`src/rtl/interrupt_ack_sequencer_if.sv`:
```
// Bus between the 8259 acknowledge sequencer and its neighbours (IRR/mask,
// command decoder, data bus buffer). master = surrounding logic, slave = sequencer.
interface interrupt_ack_sequencer_if;
  logic [7:0] irr_masked;
  logic       inta_n;
  logic [4:0] vector_base;
  logic       eoi_ns;
  logic       aeoi_mode;
  logic       int_out;
  logic [7:0] isr;
  logic [7:0] irr_clear;
  logic [7:0] data_out;
  logic       data_oe;

  modport master (
    output irr_masked, inta_n, vector_base, eoi_ns, aeoi_mode,
    input  int_out, isr, irr_clear, data_out, data_oe
  );

  modport slave (
    input  irr_masked, inta_n, vector_base, eoi_ns, aeoi_mode,
    output int_out, isr, irr_clear, data_out, data_oe
  );
endinterface

```
`src/rtl/interrupt_ack_sequencer.sv`:
```
// 8259 interrupt-acknowledge sequencer: fixed-priority resolution, ISR ownership
// and the two-pulse 8086 INTA handshake. Define AEOI_EN to build automatic EOI.
//
// state   | meaning
// S_IDLE  | no qualified request outstanding
// S_REQ   | int_out high, waiting for first INTA falling edge
// S_ACK1  | first INTA pulse low, level committed
// S_WAIT2 | between the two INTA pulses
// S_ACK2  | second INTA pulse low, vector on the bus
module interrupt_ack_sequencer #(
  parameter int NUM_IRQ        = 8,
  parameter int SPURIOUS_LEVEL = 7
) (
  input  logic                     clk,
  input  logic                     rst,
  interrupt_ack_sequencer_if.slave bus
);

  typedef enum logic [2:0] {
    S_IDLE,
    S_REQ,
    S_ACK1,
    S_WAIT2,
    S_ACK2
  } state_t;

  state_t               state_q, state_d;
  logic                 int_q, int_d;
  logic [NUM_IRQ-1:0]   isr_q, isr_d;
  logic [NUM_IRQ-1:0]   irr_clr_q, irr_clr_d;
  logic [7:0]           dout_q, dout_d;
  logic                 oe_q, oe_d;
  logic [2:0]           level_q, level_d;
  logic                 inta_prev_q;

  logic [3:0]           win, cur;
  logic                 qualify;
  logic                 inta_fall, inta_rise;
  logic [NUM_IRQ-1:0]   set_mask, eoi_clr, aeoi_clr;

  // Index 8 on cur means "nothing in service", so any request outranks it.
  always_comb begin
    win = 4'd8;
    cur = 4'd8;
    for (int i = NUM_IRQ - 1; i >= 0; i--) begin
      if (bus.irr_masked[i]) win = 4'(i);
      if (isr_q[i])          cur = 4'(i);
    end
    qualify = (bus.irr_masked != '0) && (win < cur);
  end

  assign inta_fall = inta_prev_q & ~bus.inta_n;
  assign inta_rise = ~inta_prev_q & bus.inta_n;

  always_comb begin
    eoi_clr = '0;
    if (bus.eoi_ns && !cur[3]) eoi_clr[cur[2:0]] = 1'b1;
  end

`ifdef AEOI_EN
  logic spur_q, spur_d;

  // Spurious acknowledges never set an ISR bit, so AEOI must not clear one.
  always_comb begin
    spur_d   = spur_q;
    aeoi_clr = '0;
    if (state_q == S_REQ && inta_fall) spur_d = !qualify;
    if (state_q == S_ACK2 && inta_rise && bus.aeoi_mode && !spur_q)
      aeoi_clr[level_q] = 1'b1;
  end

  always_ff @(posedge clk) begin
    if (rst) spur_q <= 1'b0;
    else     spur_q <= spur_d;
  end
`else
  logic unused_aeoi_mode;
  assign unused_aeoi_mode = bus.aeoi_mode;
  assign aeoi_clr         = '0;
`endif

  always_comb begin
    state_d  = state_q;
    int_d    = int_q;
    dout_d   = dout_q;
    oe_d     = oe_q;
    level_d  = level_q;
    set_mask = '0;
    case (state_q)
      S_IDLE: begin
        if (qualify) begin
          state_d = S_REQ;
          int_d   = 1'b1;
        end
      end
      S_REQ: begin
        // A falling edge wins over a withdrawn request: that is the spurious case.
        if (inta_fall) begin
          state_d = S_ACK1;
          int_d   = 1'b0;
          if (qualify) begin
            level_d            = win[2:0];
            set_mask[win[2:0]] = 1'b1;
          end else begin
            level_d = 3'(SPURIOUS_LEVEL);
          end
        end else if (!qualify) begin
          state_d = S_IDLE;
          int_d   = 1'b0;
        end
      end
      S_ACK1: begin
        if (inta_rise) state_d = S_WAIT2;
      end
      S_WAIT2: begin
        if (inta_fall) begin
          state_d = S_ACK2;
          dout_d  = {bus.vector_base, level_q};
          oe_d    = 1'b1;
        end
      end
      S_ACK2: begin
        if (inta_rise) begin
          state_d = S_IDLE;
          oe_d    = 1'b0;
        end
      end
      default: state_d = S_IDLE;
    endcase
    irr_clr_d = set_mask;
    isr_d     = (isr_q & ~eoi_clr & ~aeoi_clr) | set_mask;
  end

  always_ff @(posedge clk) begin
    if (rst) begin
      state_q     <= S_IDLE;
      int_q       <= 1'b0;
      isr_q       <= '0;
      irr_clr_q   <= '0;
      dout_q      <= '0;
      oe_q        <= 1'b0;
      level_q     <= '0;
      inta_prev_q <= 1'b1;
    end else begin
      state_q     <= state_d;
      int_q       <= int_d;
      isr_q       <= isr_d;
      irr_clr_q   <= irr_clr_d;
      dout_q      <= dout_d;
      oe_q        <= oe_d;
      level_q     <= level_d;
      inta_prev_q <= bus.inta_n;
    end
  end

  assign bus.int_out   = int_q;
  assign bus.isr       = isr_q;
  assign bus.irr_clear = irr_clr_q;
  assign bus.data_out  = dout_q;
  assign bus.data_oe   = oe_q;

endmodule
```
`src/flat_wrapper.sv`:
```
// flat-port wrapper written by rule: the top's interface ports become plain ports
module interrupt_ack_sequencer_flat 
#(
  parameter int NUM_IRQ        = 8,
  parameter int SPURIOUS_LEVEL = 7
)
  (clk, rst, bus_irr_masked, bus_inta_n, bus_vector_base, bus_eoi_ns, bus_aeoi_mode, bus_int_out, bus_isr, bus_irr_clear, bus_data_out, bus_data_oe);
  interrupt_ack_sequencer_if bus_i ();
  input  logic clk;
  input  logic rst;
  input wire logic [$bits(bus_i.irr_masked)-1:0] bus_irr_masked;
  input wire logic [$bits(bus_i.inta_n)-1:0] bus_inta_n;
  input wire logic [$bits(bus_i.vector_base)-1:0] bus_vector_base;
  input wire logic [$bits(bus_i.eoi_ns)-1:0] bus_eoi_ns;
  input wire logic [$bits(bus_i.aeoi_mode)-1:0] bus_aeoi_mode;
  output wire logic [$bits(bus_i.int_out)-1:0] bus_int_out;
  output wire logic [$bits(bus_i.isr)-1:0] bus_isr;
  output wire logic [$bits(bus_i.irr_clear)-1:0] bus_irr_clear;
  output wire logic [$bits(bus_i.data_out)-1:0] bus_data_out;
  output wire logic [$bits(bus_i.data_oe)-1:0] bus_data_oe;
  assign bus_i.irr_masked = bus_irr_masked;
  assign bus_i.inta_n = bus_inta_n;
  assign bus_i.vector_base = bus_vector_base;
  assign bus_i.eoi_ns = bus_eoi_ns;
  assign bus_i.aeoi_mode = bus_aeoi_mode;
  assign bus_int_out = bus_i.int_out;
  assign bus_isr = bus_i.isr;
  assign bus_irr_clear = bus_i.irr_clear;
  assign bus_data_out = bus_i.data_out;
  assign bus_data_oe = bus_i.data_oe;
  interrupt_ack_sequencer #(.NUM_IRQ(NUM_IRQ), .SPURIOUS_LEVEL(SPURIOUS_LEVEL)) u_core (.clk(clk), .rst(rst), .bus(bus_i));
endmodule
```
`config.mk`:
```
export PLATFORM = asap7
export DESIGN_NAME = interrupt_ack_sequencer_flat
export DESIGN_NICKNAME = d
export VERILOG_FILES = /design/src/rtl/interrupt_ack_sequencer_if.sv /design/src/rtl/interrupt_ack_sequencer.sv /design/src/flat_wrapper.sv
export SDC_FILE = /design/constraint.sdc
export NUM_CORES = 1
export LEC_CHECK = 0
export BUFFER_PORTS_ARGS = -buffer_cell BUFx2_ASAP7_75t_R
export CAP_MARGIN = 15
export CORE_ASPECT_RATIO = 0.8
export CORE_UTILIZATION = 39
export CORNER = TC
export CTS_CLUSTER_DIAMETER = 15
export DETAILED_ROUTE_END_ITERATION = 6
export GPL_TIMING_DRIVEN = 0
export PLACE_DENSITY = 0.59
export SLEW_MARGIN = 10
export SYNTH_ARGS = -nofsm -noshare
export SYNTH_HDL_FRONTEND = slang
export SYNTH_SLANG_ARGS = --single-unit
```
`constraint.sdc`:
```
# times in ps, capacitances in fF
create_clock -name clk -period 345 [get_ports clk]
set_input_delay 34.5 -clock clk [delete_from_list [all_inputs] [get_ports clk]]
set_output_delay 34.5 -clock clk [all_outputs]
set_load 2 [all_outputs]
```
# == Yosys cells after proc, flatten, opt, wreduce, memory -nomap -nowiden ==
# Cells that the tools add are included.
# W data, S select, Z words.
# totals
regBits,33
input_bits,18
# classes
n_mux,39
n_lt_le_gt_ge,5
n_eq_ne,9
bitwise,7
n_reduce_logical,14
# op_table
cell,count
$mux W4,16
$mux W8,4
$mux W3,7
$pmux W3 S5,1
$and A8 B8 Y8,1
$lt A3 B4 Y1 const B,2
$ne A2 B1 Y1 const B,4
$not A8 Y8,1
$or A8 B8 Y8,1
$reduce_bool A8 Y1,1
$mux W1,7
$demux W1 S3,2
$eq A3 B2 Y1 const B,2
$ge A3 B1 Y1 const B,2
$reduce_and A3 Y1,2
$reduce_and A5 Y1,1
$logic_and A1 B1 Y1,4
$lt A4 B4 Y1,1
$pmux W1 S2,2
$reduce_and A2 Y1,2
$reduce_bool A2 Y1,2
$eq A3 B1 Y1 const B,1
$eq A3 B3 Y1 const B,1
$logic_not A3 Y1,1
other kinds (4),6

# == Longest topological paths before layout ==
# logic_depth
depth_word,16
mapped_depth,7
mapped_depth_nobuf,7

# == Worst setup path before layout ==
# OpenSTA, ideal clock, no wires.
# synth_timing
path_kind,reg2reg
startpoint,"register u_core.isr_q[7], in the netlist u_core.bus.isr[7]"
endpoint,"register u_core.isr_q[2], in the netlist u_core.bus.isr[2]"
path_slack_ps,56.3
path_stages_with_launch,8
arrival_time_ps,281.9
period_less_slack_ps,288.7
n_path_buf,0
path_cell_list,DFFHQNx1 -> INVx2 -> AO21x1 -> AO221x1 -> OA211x2 -> OA21x2 -> AND2x4 -> AO33x2
# synth_via
elab_chain_cells,16
word_cells_on_any_way,24
cone_classes,order compare: 3; mux: 14; bitwise: 3; reduce/logical: 4
# synth_rtl
item,line,text
start: declaration,interrupt_ack_sequencer.sv:29,"logic [NUM_IRQ-1:0] isr_q, isr_d;"
start signal: assignment,interrupt_ack_sequencer.sv:147,isr_q <= isr_d;
$mux W4 * (8 in a row),interrupt_ack_sequencer.sv:47,if (isr_q[i]) cur = 4'(i);
$lt A3 B4 Y1 (implied by the code) / $ge A3 B1 Y1 (equally long branches),interrupt_ack_sequencer.sv:57,if (bus.eoi_ns && !cur[3]) eoi_clr[cur[2:0]] = 1'b1;
$logic_and A1 B1 Y1 (implied by the code),interrupt_ack_sequencer.sv:57,
$mux W1 (implied by the code),interrupt_ack_sequencer.sv:57,
$demux W1 S3,interrupt_ack_sequencer.sv:57,
$mux W8,interrupt_ack_sequencer.sv:57,
$not A8 Y8,interrupt_ack_sequencer.sv:131,isr_d = (isr_q & ~eoi_clr & ~aeoi_clr) | set_mask;
$and A8 B8 Y8,interrupt_ack_sequencer.sv:131,
$or A8 B8 Y8 *,interrupt_ack_sequencer.sv:131,
# Every way passes the cells marked *; elsewhere a longest branch is shown, timed or not.
# A chain may end at the register's enable or synchronous reset.

# == Worst setup path after layout ==
# Ends and elaborated chain as after synthesis.

==> flow_summary.yaml <==
status:
  status: "completed"
route:
  dr.pass1.iters: 4
  dr_total_vias: 1742
  wl_m2_um: 209
  m3WireLength_um: 169
  routed_wl_um: 442
  dr_wl_m4_um: 43
  wl_per_cell_um: 1.49
  drc_errors: 0
  drt_iter0_markers: 40
  viasPerCell: 5.87
  ant_nets: 0
critical_path:
  crit_path_max_fanout: 8
  crit_type: "reg -> reg"
  end_kind: "register"
  startpoint_type: "register"
  cp.arrival_ps: 357
  required_ps: 394
clock_tree:
  htreeDepth: 2
  clockBufferDepth: 2
  cts_sinks: 33
  clkTransAtPathRegs_ps: 35
  cts_inserted_buffers: 5
  cts_tree: "built"
  cts_setup_buffers: 0
  clkLatencyLatePin_ps: 53
  clock-root-buffer: "BUFx2"
  cts-resized-gates: 0
  postCtsHoldBufs: 1
synth:
  synth-async-reset-ratio: 0
  synthCells: 197
  syn-num-nets: 215
  synth-seq-cells: 33
  avgSynthCellArea_um2: 0.120
  yosysWarnings: 1
  ys_seq_area_frac: 0.407
  netlist_area_um2: 23.6
  ys.flop_type: "DFFHQNx1"
  synthDistinctLibCells: 29
layout:
  nets: 264
  layout-drive-gt1-share: 0.413
  regArea_um2: 9.62
  mostFrequentLayoutCell: "BUFx2"
  areaGrowthSynthToFinish_pct: 22.1
  antenna_cells: 0
  fillers: 361
  final_cell_mix: "BUFx2, INVx1, DFFHQNx1, NAND2x1"
  multi_input_area_um2: 11.6
hold_path:
  min_path_type: "in -> reg"
die:
  rows: 25
  io_pins: 44
  initial_core_util: 0.405
  die_w_um: 10.7
  die_area_um2: 95.9
  coreArea_um2: 58.3
  dieHeight_um: 8.96
placed_design:
  dpl_worst_slack_ps: 42.0
  portBuffers: 41
  place.gp.congestion: 0.520
  hpwlAfterDp_um: 342
global_route:
  overflow: 0
  gr-usage-all-layers: 0.0598
  grt_pass1_wl_um: 715
  grt_pass1_vias: 1620
  grt_max_degree: 12
timing:
  fmax_mhz: 3250
  worst_pin_slew_ps: 56.2
  hold_viol: 0
  final_max_slew_viol_count: 0
  rsz0062_at_grt: "no"
  setup_tns_ps: 0
  worst_slack_ps: 37.1
  fin_skew_ps: 5.48
  final.min_clock_period_ps: 308
  setup_viol: 0
  slew_headroom: 0.824
  fin_crit_sh: 0.893
pwr:
  leakagePower_nw: 27.5
  peakVddDrop_mv: 2.10
  p_per_area_nw_per_um2: 9530
flow_run:
  timing.max_cap.violations: 0
[sequential cells by signal, summed over array words and instances (netlist names)]
signal / count
u_core.bus.irr_clear: 8
u_core.inta_prev_q: 1
u_core.bus.isr: 8
u_core.bus.data_out: 8
u_core.bus.data_oe: 1
u_core.level_q: 3
u_core.state_q: 3
u_core.bus.int_out: 1
[area by class of cell]
| type | instances | area share |
|---|---|---|
| inverter | 45 | 0.0692 |
| clock inverter | 2 | 0.00505 |
| buffer | 6 | 0.0157 |
| sequential | 33 | 0.333 |
| clock buffer | 6 | 0.0197 |
| timing repair buffer | 42 | 0.106 |
| multi-input combinational | 113 | 0.401 |
| tap | 50 | 0.0505 |
[report_power, final]
part	total, mW	internal [mW]	switching, mW	leakage, nW
registers	0.132	0.127	0.00539	7.27
logic	0.0729	0.0368	0.0361	19.5
clock network	0.0697	0.0292	0.0405	0.801
total	0.275	0.193	0.0819	27.5
[synth_stat cells, types with 2 or more instances]
| cell type | number | area (um2) |
|---|---|---|
| OA21x2 | 8 | 0.816 |
| NAND2x1 | 17 | 1.49 |
| BUFx2 | 5 | 0.365 |
| OR2x2 | 6 | 0.525 |
| DFFHQNx1 | 33 | 9.62 |
| AND4x1 | 3 | 0.306 |
| AND3x2 | 2 | 0.204 |
| NOR2x1 | 5 | 0.437 |
| AO33x2 | 4 | 0.583 |
| AO32x1 | 4 | 0.467 |
| INVx1 | 43 | 1.88 |
| AOI211x1 | 4 | 0.700 |
| OA211x2 | 13 | 1.52 |
| OR3x1 | 12 | 1.05 |
| INVx2 | 2 | 0.117 |
| AO21x1 | 5 | 0.437 |
| AND2x2 | 7 | 0.612 |
| AND3x1 | 13 | 1.14 |
[final timing paths]
check / from / end / slack [ps] / cells after the start
worst max-delay path: u_core.bus.isr[7] / u_core.bus.isr[2] / 37 / 7
worst min register to register: u_core.level_q[1] / u_core.level_q[1] / 58 / 1
worst min-delay path: bus_vector_base[0] / u_core.bus.data_out[3] / 8 / 2
worst max register to register: u_core.bus.isr[7] / u_core.bus.isr[2] / 37 / 7
[worst max-delay path, stage by stage (launching register included)]
cell and delay (ps):
DFFHQNx1 69, INVx2 14, AO21x1 24, AO221x1 42, OA211x2 52, OA21x2 38
AND2x4 26, AO33x2 39
[per-stage QoR]
step / utilization / hold WS [ps] / std cells / instance area [um2] / power [mW]
after floorplan: - / 45.2 / 197 / 23.6 / 0.196
after global placement: 0.482 / 59.3 / 288 / 28.1 / 0.211
after detailed placement: 0.482 / 59.3 / 288 / 28.1 / 0.211
after CTS: 0.495 / 6.12 / 297 / 28.9 / 0.277
after global routing: 0.495 / 3.11 / 297 / 28.9 / 0.285
final: 0.495 / 8.15 / 297 / 28.9 / 0.275
[cell families (layout without fill, tap and decap cells)]
logic type / count (synthesis) / after routing / share of synthesized area
AO/OA/AOI/OAI: 41 / 41 / 0.207
buffers and inverters: 51 / 101 / 0.104
flip-flops: 33 / 33 / 0.407
XOR/XNOR: 1 / 1 / 0.00679
AND/OR/NAND/NOR: 71 / 71 / 0.275
[per-layer routing]
metal  part of all wire  GRT usage  up-vias
M1                    -          -      759
M2                 0.47      0.150      874
M3                 0.38     0.0905       84
M4                0.097     0.0310       25
M5                0.043     0.0250        0
M6                    0          0        0
M7                    0          0        -
(Power assumes the default switching activity.)
